`src/rtl/btn_conditioner_pkg.sv`:
```
// Shared definitions for the pushbutton conditioner: per-button FSM state
// encoding and default timing constants for the 27 MHz board clock.
package btn_defs;

   localparam int DEBOUNCE_CYCLES_27M = 270_000;     // 10 ms
   localparam int LONG_CYCLES_27M     = 27_000_000;  // 1 s

   typedef enum logic [2:0] {
      ST_RELEASED  = 3'd0,
      ST_PRESS_CHK = 3'd1,
      ST_HELD      = 3'd2,
      ST_LONG      = 3'd3,
      ST_REL_CHK   = 3'd4
   } btn_state_e;

   // The debounced level stays high while a release is still being confirmed.
   function automatic logic state_is_down(input btn_state_e s);
      return (s == ST_HELD) || (s == ST_LONG) || (s == ST_REL_CHK);
   endfunction

endpackage

```
`src/rtl/btn_conditioner_if.sv`:
```
// Button bundle: raw pins in, debounced level and event pulses out.
interface btn_conditioner_if #(
   parameter int NUM_BTN = 2
);
   logic [NUM_BTN-1:0] btn_raw;
   logic [NUM_BTN-1:0] btn_level;
   logic [NUM_BTN-1:0] btn_press;
   logic [NUM_BTN-1:0] btn_release;
   logic [NUM_BTN-1:0] btn_long;

   modport master (
      output btn_raw,
      input  btn_level, btn_press, btn_release, btn_long
   );

   modport slave (
      input  btn_raw,
      output btn_level, btn_press, btn_release, btn_long
   );
endinterface

```
`src/rtl/btn_conditioner_debounce_fsm.sv`:
```
// One button: two-flop synchroniser, debounce/hold FSM with its counters,
// and registered level / press / release / long-press outputs.
module btn_debounce_fsm
   import btn_defs::*;
#(
   parameter bit ACTIVE_LOW      = 1'b1,
   parameter int DEBOUNCE_CYCLES = DEBOUNCE_CYCLES_27M,
   parameter int LONG_CYCLES     = LONG_CYCLES_27M
) (
   input  logic clk,
   input  logic rst,
   input  logic raw,
   output logic level_o,
   output logic press_o,
   output logic release_o,
   output logic long_o
);

   localparam int DW = $clog2(DEBOUNCE_CYCLES + 1);
   localparam int HW = $clog2(LONG_CYCLES + 1);
   localparam logic [DW-1:0] D_LAST   = DW'(DEBOUNCE_CYCLES - 1);
   localparam logic [HW-1:0] H_LAST   = HW'(LONG_CYCLES - 1);
   localparam logic          IDLE_PIN = ACTIVE_LOW;

   logic           sync1_q, sync1_d;
   logic           sync2_q, sync2_d;
   btn_state_e     state_q, state_d;
   logic [DW-1:0]  dcnt_q, dcnt_d;
   logic [HW-1:0]  hcnt_q, hcnt_d;
   logic           long_flag_q, long_flag_d;
   logic           level_q, level_d;
   logic           press_q, press_d;
   logic           release_q, release_d;
   logic           long_q, long_d;
   logic           pressed;

   assign pressed = sync2_q ^ ACTIVE_LOW;

   always_comb begin
      sync1_d     = raw;
      sync2_d     = sync1_q;
      state_d     = state_q;
      dcnt_d      = dcnt_q;
      hcnt_d      = hcnt_q;
      long_flag_d = long_flag_q;
      press_d     = 1'b0;
      release_d   = 1'b0;
      long_d      = 1'b0;

      case (state_q)
         ST_RELEASED: begin
            if (pressed) begin
               state_d = ST_PRESS_CHK;
               dcnt_d  = '0;
            end
         end
         ST_PRESS_CHK: begin
            if (!pressed) begin
               state_d = ST_RELEASED;
            end else if (dcnt_q == D_LAST) begin
               state_d = ST_HELD;
               hcnt_d  = '0;
               press_d = 1'b1;
            end else begin
               dcnt_d = dcnt_q + 1'b1;
            end
         end
         ST_HELD: begin
            if (!pressed) begin
               state_d = ST_REL_CHK;
               dcnt_d  = '0;
            end else if (hcnt_q == H_LAST) begin
               state_d     = ST_LONG;
               long_d      = 1'b1;
               long_flag_d = 1'b1;
            end else begin
               hcnt_d = hcnt_q + 1'b1;
            end
         end
         ST_LONG: begin
            if (!pressed) begin
               state_d = ST_REL_CHK;
               dcnt_d  = '0;
            end
         end
         ST_REL_CHK: begin
            // A release bounce resumes where it left off; hcnt was frozen.
            if (pressed) begin
               state_d = long_flag_q ? ST_LONG : ST_HELD;
            end else if (dcnt_q == D_LAST) begin
               state_d     = ST_RELEASED;
               release_d   = 1'b1;
               long_flag_d = 1'b0;
            end else begin
               dcnt_d = dcnt_q + 1'b1;
            end
         end
         default: state_d = ST_RELEASED;
      endcase

      level_d = state_is_down(state_d);
   end

   // NOTE: synchroniser flops reset to the idle pin level so leaving reset
   // never looks like an edge; all state updates use non-blocking assignment.
   always_ff @(posedge clk or posedge rst) begin
      if (rst) begin
         sync1_q     <= IDLE_PIN;
         sync2_q     <= IDLE_PIN;
         state_q     <= ST_RELEASED;
         dcnt_q      <= '0;
         hcnt_q      <= '0;
         long_flag_q <= 1'b0;
         level_q     <= 1'b0;
         press_q     <= 1'b0;
         release_q   <= 1'b0;
         long_q      <= 1'b0;
      end else begin
         sync1_q     <= sync1_d;
         sync2_q     <= sync2_d;
         state_q     <= state_d;
         dcnt_q      <= dcnt_d;
         hcnt_q      <= hcnt_d;
         long_flag_q <= long_flag_d;
         level_q     <= level_d;
         press_q     <= press_d;
         release_q   <= release_d;
         long_q      <= long_d;
      end
   end

   assign level_o   = level_q;
   assign press_o   = press_q;
   assign release_o = release_q;
   assign long_o    = long_q;

endmodule

```
`src/rtl/btn_conditioner.sv`:
```
// Pushbutton conditioner: NUM_BTN fully independent debounce channels
// feeding the verifier control logic.
module btn_conditioner
   import btn_defs::*;
#(
   parameter int NUM_BTN         = 2,
   parameter bit ACTIVE_LOW      = 1'b1,
   parameter int DEBOUNCE_CYCLES = DEBOUNCE_CYCLES_27M,
   parameter int LONG_CYCLES     = LONG_CYCLES_27M
) (
   input logic               clk,
   input logic               rst,
   btn_conditioner_if.slave  bus
);

   for (genvar i = 0; i < NUM_BTN; i++) begin : g_btn
      btn_debounce_fsm #(
         .ACTIVE_LOW      (ACTIVE_LOW),
         .DEBOUNCE_CYCLES (DEBOUNCE_CYCLES),
         .LONG_CYCLES     (LONG_CYCLES)
      ) u_fsm (
         .clk       (clk),
         .rst       (rst),
         .raw       (bus.btn_raw[i]),
         .level_o   (bus.btn_level[i]),
         .press_o   (bus.btn_press[i]),
         .release_o (bus.btn_release[i]),
         .long_o    (bus.btn_long[i])
      );
   end

endmodule

```
`src/flat_wrapper.sv`:
```
// flat-port wrapper written by rule: the top's interface ports become plain ports
module btn_conditioner_flat import btn_defs::*;
#(
   parameter int NUM_BTN         = 2,
   parameter bit ACTIVE_LOW      = 1'b1,
   parameter int DEBOUNCE_CYCLES = DEBOUNCE_CYCLES_27M,
   parameter int LONG_CYCLES     = LONG_CYCLES_27M
)
  (clk, rst, bus_btn_raw, bus_btn_level, bus_btn_press, bus_btn_release, bus_btn_long);
  btn_conditioner_if #(.NUM_BTN(NUM_BTN)) bus_i ();
  input logic clk;
  input logic rst;
  input wire logic [$bits(bus_i.btn_raw)-1:0] bus_btn_raw;
  output wire logic [$bits(bus_i.btn_level)-1:0] bus_btn_level;
  output wire logic [$bits(bus_i.btn_press)-1:0] bus_btn_press;
  output wire logic [$bits(bus_i.btn_release)-1:0] bus_btn_release;
  output wire logic [$bits(bus_i.btn_long)-1:0] bus_btn_long;
  assign bus_i.btn_raw = bus_btn_raw;
  assign bus_btn_level = bus_i.btn_level;
  assign bus_btn_press = bus_i.btn_press;
  assign bus_btn_release = bus_i.btn_release;
  assign bus_btn_long = bus_i.btn_long;
  btn_conditioner #(.NUM_BTN(NUM_BTN), .ACTIVE_LOW(ACTIVE_LOW), .DEBOUNCE_CYCLES(DEBOUNCE_CYCLES), .LONG_CYCLES(LONG_CYCLES)) u_core (.clk(clk), .rst(rst), .bus(bus_i));
endmodule
```
`config.mk`:
```
export PLATFORM = asap7
export DESIGN_NAME = btn_conditioner_flat
export DESIGN_NICKNAME = d
export VERILOG_FILES = /design/src/rtl/btn_conditioner_pkg.sv /design/src/rtl/btn_conditioner_if.sv /design/src/rtl/btn_conditioner_debounce_fsm.sv /design/src/rtl/btn_conditioner.sv /design/src/flat_wrapper.sv
export SDC_FILE = /design/constraint.sdc
export NUM_CORES = 1
export LEC_CHECK = 0
export BUFFER_PORTS_ARGS = -buffer_cell BUFx4_ASAP7_75t_R
export CAP_MARGIN = 15
export CORE_ASPECT_RATIO = 1.75
export CORE_MARGIN = 3
export CORE_UTILIZATION = 25
export CORNER = TC
export CTS_BUF_LIST = BUFx8_ASAP7_75t_R BUFx16f_ASAP7_75t_R
export CTS_CLUSTER_SIZE = 14
export DETAILED_ROUTE_END_ITERATION = 10
export HOLD_SLACK_MARGIN = 2.0
export PLACE_DENSITY = 0.39
export RECOVER_POWER = 100
export SETUP_SLACK_MARGIN = 5.0
export SYNTH_ARGS = -nofsm -noshare
export SYNTH_HDL_FRONTEND = slang
export SYNTH_SLANG_ARGS = --single-unit
```
`constraint.sdc`:
```
# times in ps, capacitances in fF
create_clock -name clk -period 895 [get_ports clk]
set_clock_uncertainty 15 [all_clocks]
set_input_delay 179 -clock clk [delete_from_list [all_inputs] [get_ports clk]]
set_output_delay 179 -clock clk [all_outputs]
set_load 1 [all_outputs]
```
### Yosys cells after proc, flatten, opt, wreduce, memory -nomap -nowiden

Cells that the tools add are included.

| storage, ports and cells | value |
|---|---|
| bits in registers | 108 |
| latch bits | 0 |
| memory bits (writable) | 0 |
| bits in read-only memories | 0 |
| bits of input ports | 4 |
| output and inout port bits | 8 |
| memories kept | 0 |

| cells by class | value |
|---|---|
| $add $sub $neg | 4 |
| multiply operators | 0 |
| divide/modulo/power cells | 0 |
| magnitude comparators | 0 |
| equal/unequal tests | 36 |
| shift-type cells | 0 |
| mux-type cells | 68 |
| bitwise logic cells | 0 |
| reductions and logical operators | 20 |

Operators with widths:

| cell | number |
|---|---|
| 25-bit 2-to-1 mux | 8 |
| 19-bit 2-to-1 mux | 10 |
| 19-bit case mux with 4 select lines | 2 |
| 25-bit case mux with 2 select lines | 2 |
| 25-bit by 1-bit adder with 25-bit output (second input constant) | 2 |
| 25-bit equality test (second input constant) | 2 |
| 3-bit 2-to-1 mux | 16 |
| 19-bit by 1-bit adder with 19-bit output (second input constant) | 2 |
| 19-bit equality test (second input constant) | 2 |
| 2-bit != test (second input constant) | 16 |
| 3-bit case mux with 5 select lines | 2 |
| 5-bit AND reduction | 6 |
| 1-bit 2-to-1 mux | 26 |
| 3-bit by 2-bit equality test with 1-bit output (second input constant) | 8 |
| 3-bit equality test (second input constant) | 4 |
| 2-bit nonzero test | 4 |
| 4-bit nonzero test | 2 |
| 3-bit by 1-bit equality test with 1-bit output (second input constant) | 2 |
| 3-bit zero test | 2 |
| 1-bit logical OR | 4 |
| 2-bit by 1-bit != test with 1-bit output (second input constant) | 2 |
| 1-bit case mux with 2 select lines | 2 |
| 2-bit OR reduction | 2 |

### Depth between registers and ports, before layout

Gate-level depths: netlist of run 1.

| depth | value |
|---|---|
| depth after elaboration | 7 |
| mapped depth | 11 |
| mapped depth without buffers | 7 |

### By module

From an unflattened synthesis of run 1, not the netlist that was laid out.

| unflattened totals | value |
|---|---|
| cells, all modules | 659 |
| area total of the unflattened synthesis | 92.962 um2 |

Modules (own cells, without submodules):

| module | instances | cells an instance | area each (um2) | seq. area each (um2) |
|---|---|---|---|---|
| btn_debounce_fsm (u_core.g_btn[0].u_fsm) | 1 | 328 | 47.020 | 20.470 |
| btn_debounce_fsm (u_core.g_btn[1].u_fsm) | 1 | 331 | 45.942 | 20.470 |

### Worst setup path after synthesis of run 1

Ideal clock, no wire load.

| timing path | value |
|---|---|
| path kind | reg-to-reg |
| from | reg u_core.g_btn[0].u_fsm.hcnt_q[2] |
| to | reg u_core.g_btn[0].u_fsm.hcnt_q[21] |
| arrival | 379.7 ps |
| setup slack | 481.5 ps |
| stages on the path, launching flop included | 8 |
| path buffers | 0 |
| clock period less this slack | 413.5 ps |
| cell sequence | DFFASRHQNx1 > OR5x1 > OR4x1 > OR3x1 > OR4x1 > OR3x1 > XOR2x2 > AND2x2 |

| on the way | value |
|---|---|
| cells in the longest elaborated chain, start to end | 4 |
| elaborated cells between the ends (all ways) | 7 |
| those cells by class | 1 x add/sub; 2 x eq/ne; 3 x mux; 1 x reduce/logical |

Ends and longest elaborated chain:

| item | line | source |
|---|---|---|
| start, declared | btn_conditioner_debounce_fsm.sv:29 | `logic [HW-1:0] hcnt_q, hcnt_d;` |
| start signal, assigned | btn_conditioner_debounce_fsm.sv:123 | `hcnt_q <= hcnt_d;` |
| 25-bit by 1-bit adder with 25-bit output | btn_conditioner_debounce_fsm.sv:77 | `hcnt_d = hcnt_q + 1'b1;` |
| 25-bit 2-to-1 mux | btn_conditioner_debounce_fsm.sv:72 | `end else if (hcnt_q == H_LAST) begin` |
| 25-bit 2-to-1 mux | btn_conditioner_debounce_fsm.sv:69 | `if (!pressed) begin` |
| 25-bit case mux with 2 select lines | btn_conditioner_debounce_fsm.sv:50 | `case (state_q)` |

Several ways; a longest one is shown, not always the timed one. The select of a mux whose other input is x is not followed.
A chain may end at the register's enable or synchronous reset.

==> results of run 1 <==
==> where the power goes <==
part	internal [W]	leakage (nW)	total (W)	switching [W]
clock network	0.0000418	3.07	0.0000952	0.0000533
registers	0.0000806	15.4	0.0000827	0.00000204
logic	0.00000371	48.1	0.0000151	0.0000113
total	0.000126	66.6	0.000193	0.0000667
==> routing by layer <==
metal / wire [um] / up-vias / global-route usage (%)
M4: 60 / 22 / 0.778
M1: - / 2201 / -
M3: 965 / 136 / 7.54
M5: 34 / 0 / 1.14
M6: 0 / 0 / 0
M2: 641 / 3365 / 6.67
M7: 0 / - / 0
==> critical path, stage by stage <==
cell and delay, ps:
BUFx4 22, INVx1 194, BUFx2 163
==> worst max-delay path by stage <==
stage,from,cells past startpoint,end,slack (ps)
4_1_cts,u_core.g_btn[0].u_fsm.state_q[1],7,u_core.g_btn[0].u_fsm.hcnt_q[24],383
3_3_place_gp,u_core.g_btn[0].u_fsm.state_q[1],7,u_core.g_btn[0].u_fsm.hcnt_q[24],399
6_report,rst,3,u_core.g_btn[1].u_fsm.sync2_q,321
2_1_floorplan,rst,1,u_core.g_btn[0].u_fsm.sync1_q,284
5_1_grt,rst,3,u_core.g_btn[1].u_fsm.sync2_q,285
3_5_place_dp,u_core.g_btn[0].u_fsm.state_q[1],7,u_core.g_btn[0].u_fsm.hcnt_q[24],387
==> layout make-up <==
| cell class | instances | share of cell area (%) |
|---|---|---|
| inverters | 60 | 2.67 |
| tie cells | 108 | 4.81 |
| clock inverters | 6 | 0.788 |
| repair buffers | 12 | 1.22 |
| multi-input cells | 401 | 41.6 |
| well taps | 180 | 5.35 |
| clock buffers | 10 | 1.78 |
| flip-flops and latches | 108 | 41.7 |
==> through the flow <==
| step | worst slack (ps) | std cells | util (%) | hold slack, ps |
|---|---|---|---|---|
| 2_1_floorplan | 284 | 716 | - | 31.6 |
| 3_3_place_gp | 399 | 869 | 27.9 | 32.3 |
| 3_5_place_dp | 387 | 869 | 27.9 | 32.4 |
| 4_1_cts | 383 | 885 | 28.7 | 31.7 |
| 5_1_grt | 285 | 885 | 28.7 | 32.7 |
| 6_report | 321 | 885 | 28.7 | 31.2 |
==> cell usage after synthesis, drive strengths merged <==
library cell	instances
XNOR2	5
OAI22	2
AOI211	2
OAI21	44
OR4	27
TIEHI	1
OA31	1
NAND3	1
AO32	7
AND4	12
XOR2	8
AO21	37
BUF	39
AND5	4
NAND2	22
OR5	7
INV	60
DFFASRHQN	108
NOR3	5
AND2	20
AO31	2
AO22	2
OR3	65
OR2	21
AO221	1
NOR2	20
AOI21	18
OA21	26
AND3	35
OA211	7
==> cells by family (layout without fill, tap and decap cells) <==
logic type             count (synthesis)  in the layout  synth area share, %
AO/OA/AOI/OAI                        149            149                 18.8
XOR/XNOR                              13             13                 2.39
buffers and inverters                 99             88                 6.76
flip-flops                           108            108                 46.6
other                                  1            108               0.0498
AND/OR/NAND/NOR                      239            239                 25.4
==> results.ini, run 1 <==
[worst_setup_path]
cp.arrival_ps = 584
cp.required_ps = 905
critical_path_class = primary input to asynchronous set/reset pin
worstPathMaxFanout = 57
start_kind = primary input
regToRegEndpoint = u_core.g_btn[1].u_fsm.hcnt_q[17]
ff2ff_setup_slack_ps = 377
endpoint_kind = asynchronous set/reset pin
r2r_cells = 7
reg2reg_from = u_core.g_btn[1].u_fsm.state_q[1]

[sta]
tightest_slew_ps = 472
fin_tns_setup_ps = 0
finalSetupViolCount = 0
post-route-period-util_pct = 64.1
hold_viol_final = 0
rsz0062_at_grt = false
max_freq_ghz = 1.74
min_period_ps = 574
max_slew_margin_pct = -47.4
slew_violations = 53

[route]
vias = 5724
totalWireLength_mm = 1.70
wire_per_inst_um = 1.92
drc_errors = 0
vias_per_cell = 6.47
drt_iter0_markers = 140
drtAntennaViolNets = 0
first_pass_iters = 2

[floorplan]
die_area_um2 = 621
num_rows = 90
boundaryPins = 12
fp.dieH_um = 30.8
start_util_pct = 25.6
fp.dieW_um = 20.2
core_um2 = 342

[placed_design]
gp_congestion = 0.544
placed_area_um2 = 95.7
dpl.hpwl_mm = 1.19
io_buffer_count = 11

[clock_tree]
htree_levels = 3
clock_tree.buffer_depth = 2
ctsRootBufferMaster = BUFx8
clock_sinks = 108
cts_hold_buf = 0
worstSkewPairLatency_ps = 60
cts_setup_buffers = 0
cts_tree = done
numCtsBuffers = 9
cts-resized-gates = 0
cts.clk_slew.worst_paths_ps = 20

[logic_synthesis]
synth_top_area_share_pct = 46.6
synth-seq-cells = 108
synth_largest_area_cell = DFFASRHQNx1
netlist_instances = 609
yosysUniqueCellTypes = 36
yosysSeqAreaShare_pct = 46.6
synth_area_um2 = 87.8
ys_top_cells_by_area = DFFASRHQNx1, OR3x1, OAI21x1
yosys_warnings = 1
syn_area_per_cell_um2 = 0.144

[finish]
n_antenna_cell = 0
postLayoutCellArea_um2 = 98.1
largest_register_ff_count = 50
areaGrowthSynthToFinish_pct = 11.8
fill_cells = 1570
final_cell_mix = DFFASRHQNx1, TIEHIx1, OR3x1
top_regs = u_core.g_btn.u_fsm.hcnt_q x50, u_core.g_btn.u_fsm.dcnt_q x38, u_core.g_btn.u_fsm.state_q x6
regMostFlops = u_core.g_btn.u_fsm.hcnt_q
ff_latch_area_um2 = 40.9
multi_input_area_um2 = 40.9
drive_gt1_share_pct = 17.0
nNetsFinal = 704

[global_routing]
grt_overflow_total = 0
grt_max_degree = 58
grt_pass1_vias = 5416
grt_pass1_wl_mm = 2.75
gr-usage-all-layers_pct = 3.36

[run_status]
violations = capacitance limit, slew limit
status = complete, but fails checks

[pwr]
finalPower_w = 0.000193
powerDensity_nw_per_um2 = 1970
vdd_drop_max_mv = 0.807
power.leakage_nw = 66.6

[min_path]
hold_end = u_core.g_btn[0].u_fsm.sync2_q
holdPathStages = 1
min_path_type = flop to flop
hp-start = u_core.g_btn[0].u_fsm.sync1_q

[flow_run]
drv_cap = 1

(Power assumes the default switching activity.)
==> run 2, diff against run 1 <==
- clock period: 895 -> 600 ps (I/O delays scaled with it)
==> results.ini, run 2 (synthesis gave the netlist of run 1 again) <==
[run_status]
status = complete, but fails checks  ; unchanged
violations = capacitance limit, slew limit  ; unchanged

[floorplan]
fp.dieH_um = 30.8  ; unchanged
start_util_pct = 25.6  ; unchanged
die_area_um2 = 621  ; unchanged
core_um2 = 342  ; unchanged
fp.dieW_um = 20.2  ; unchanged
num_rows = 90  ; unchanged
boundaryPins = 12  ; unchanged

[worst_setup_path]
slowest_delay_ps = 83  ; was 194 ps
cp.arrival_ps = 500  ; was 584 ps
cp.required_ps = 624  ; was 905 ps
start_kind = flop  ; was primary input
endpoint_kind = flop  ; was asynchronous set/reset pin
critical_path_class = flop to flop  ; was primary input to asynchronous set/reset pin
critPathTopFamily = simple AND/OR/NAND/NOR gates  ; was buffers and inverters
critPathBufInv = 2  ; was 3
worstPathCellList = INVx1 > AND3x1 > AND5x1 > OR3x1 > BUFx2 > OR3x1 > AND3x1  ; was BUFx4 > INVx1 > BUFx2
slowest_stage = DFFASRHQNx1  ; was INVx1
worstPathMaxFanout = 17  ; was 57

[route]
wl_m2_um = 639  ; was 641 um
totalWireLength_mm = 1.75  ; was 1.70 mm
vias = 5736  ; was 5724
drtAntennaViolNets = 0  ; unchanged
drt_iter0_markers = 102  ; was 140
vias_per_cell = 6.46  ; was 6.47
first_pass_iters = 4  ; was 2
drc_errors = 0  ; unchanged
wl_m4_um = 55  ; was 60 um
wire_per_inst_um = 1.97  ; was 1.92 um
route.m3.wl_mm = 1.02  ; was 965 um

[finish]
nNetsFinal = 707  ; was 704
drive_gt1_share_pct = 16.8  ; was 17.0%
top_regs = u_core.g_btn.u_fsm.hcnt_q x50, u_core.g_btn.u_fsm.dcnt_q x38, u_core.g_btn.u_fsm.state_q x6  ; unchanged
areaGrowthSynthToFinish_pct = 11.4  ; was 11.8%
n_antenna_cell = 0  ; unchanged
final_cell_mix = DFFASRHQNx1, TIEHIx1, OR3x1  ; unchanged
largest_register_ff_count = 50  ; unchanged
fill_cells = 1569  ; was 1570
regMostFlops = u_core.g_btn.u_fsm.hcnt_q  ; unchanged

[clock_tree]
htree_levels = 3  ; unchanged
clock_tree.buffer_depth = 2  ; unchanged
cts_setup_buffers = 0  ; unchanged
cts.clk_slew.worst_paths_ps = 20  ; about the same
worstSkewPairLatency_ps = 59  ; was 60 ps
cts-resized-gates = 0  ; unchanged
cts_tree = done  ; unchanged
clock_sinks = 108  ; unchanged
cts_hold_buf = 0  ; unchanged
numCtsBuffers = 9  ; unchanged
ctsRootBufferMaster = BUFx8  ; unchanged

[global_routing]
grt_overflow_total = 0  ; unchanged
gr-usage-all-layers_pct = 3.46  ; was 3.36%
grt_max_degree = 55  ; was 58
grt_pass1_vias = 5594  ; was 5416
grt_pass1_wl_mm = 2.82  ; was 2.75 mm

[placed_design]
io_buffer_count = 11  ; unchanged
dpl.hpwl_mm = 1.26  ; was 1.19 mm
gp_congestion = 0.524  ; was 0.544

[sta]
slew_violations = 55  ; was 53
min_period_ps = 475
rsz0062_at_grt = false  ; unchanged
tightest_slew_ps = 495  ; was 472 ps
hold_viol_final = 0  ; unchanged
max_freq_ghz = 2.10
post-route-period-util_pct = 79.2
max_slew_margin_pct = -54.7  ; was -47.4%
whs_ps = 31.2  ; about the same
finalSetupViolCount = 0  ; unchanged
fin_tns_setup_ps = 0  ; unchanged

[flow_run]
drv_cap = 1  ; unchanged

[min_path]
min_path_type = flop to flop  ; unchanged

[pwr]
power.leakage_nw = 66.4  ; was 66.6 nW
vdd_drop_max_mv = 1.03  ; was 0.807 mV
powerDensity_nw_per_um2 = 2810  ; was 1970 nW/um2

==> run 2: through the flow <==
step                cells  total power [W]  area, um2  util [%]  worst slack [ps]
floorplan             716         0.000147       92.5         -              48.2
global placement      872         0.000150       95.9      28.0               152
detailed placement    872         0.000150       95.9      28.0               145
CTS                   888         0.000281       97.9      28.6               143
global route          888         0.000289       97.8      28.6               111
finish                888         0.000275       97.8      28.6               125
==> run 2: routing by layer <==
layer	part of all wire [%]	up-vias	GRT usage [%]
M4	3.2	23	0.766
M7	0	-	0
M1	-	2207	-
M5	1.9	0	1.16
M6	0	0	0
M3	58	136	8.02
M2	37	3370	6.60
==> run 2: final timing paths <==
check | cells past startpoint | startpoint | slack [ps] | to
setup / recovery | 7 | u_core.g_btn[0].u_fsm.state_q[1] | 125 | u_core.g_btn[0].u_fsm.hcnt_q[9]
hold / removal | 1 | u_core.g_btn[0].u_fsm.sync1_q | 31 | u_core.g_btn[0].u_fsm.sync2_q
setup reg to reg | 7 | u_core.g_btn[0].u_fsm.state_q[1] | 125 | u_core.g_btn[0].u_fsm.hcnt_q[9]
hold reg to reg | 1 | u_core.g_btn[0].u_fsm.sync1_q | 31 | u_core.g_btn[0].u_fsm.sync2_q
max in group asynchronous | 3 | rst | 169 | u_core.g_btn[1].u_fsm.hcnt_q[13]
min in group asynchronous | 2 | rst | 178 | u_core.g_btn[0].u_fsm.dcnt_q[15]
==> run 2: area by class of cell <==
| type | count | area (um2) | share of cell area, % |
|---|---|---|---|
| flip-flops and latches | 108 | 40.9 | 41.9 |
| multi-input cells | 401 | 40.9 | 41.8 |
| well taps | 180 | 5.25 | 5.37 |
| tie cells | 108 | 4.72 | 4.83 |
| inverters | 60 | 2.62 | 2.68 |
| clock buffers | 9 | 1.57 | 1.61 |
| repair buffers | 15 | 1.41 | 1.45 |
| clock inverters | 7 | 0.437 | 0.447 |
==> run 2: power by group <==
part / total (W) / switching (W) / internal, W
clock network: 0.000129 / 0.0000740 / 0.0000549
registers: 0.000123 / 0.00000310 / 0.000120
logic: 0.0000225 / 0.0000168 / 0.00000565
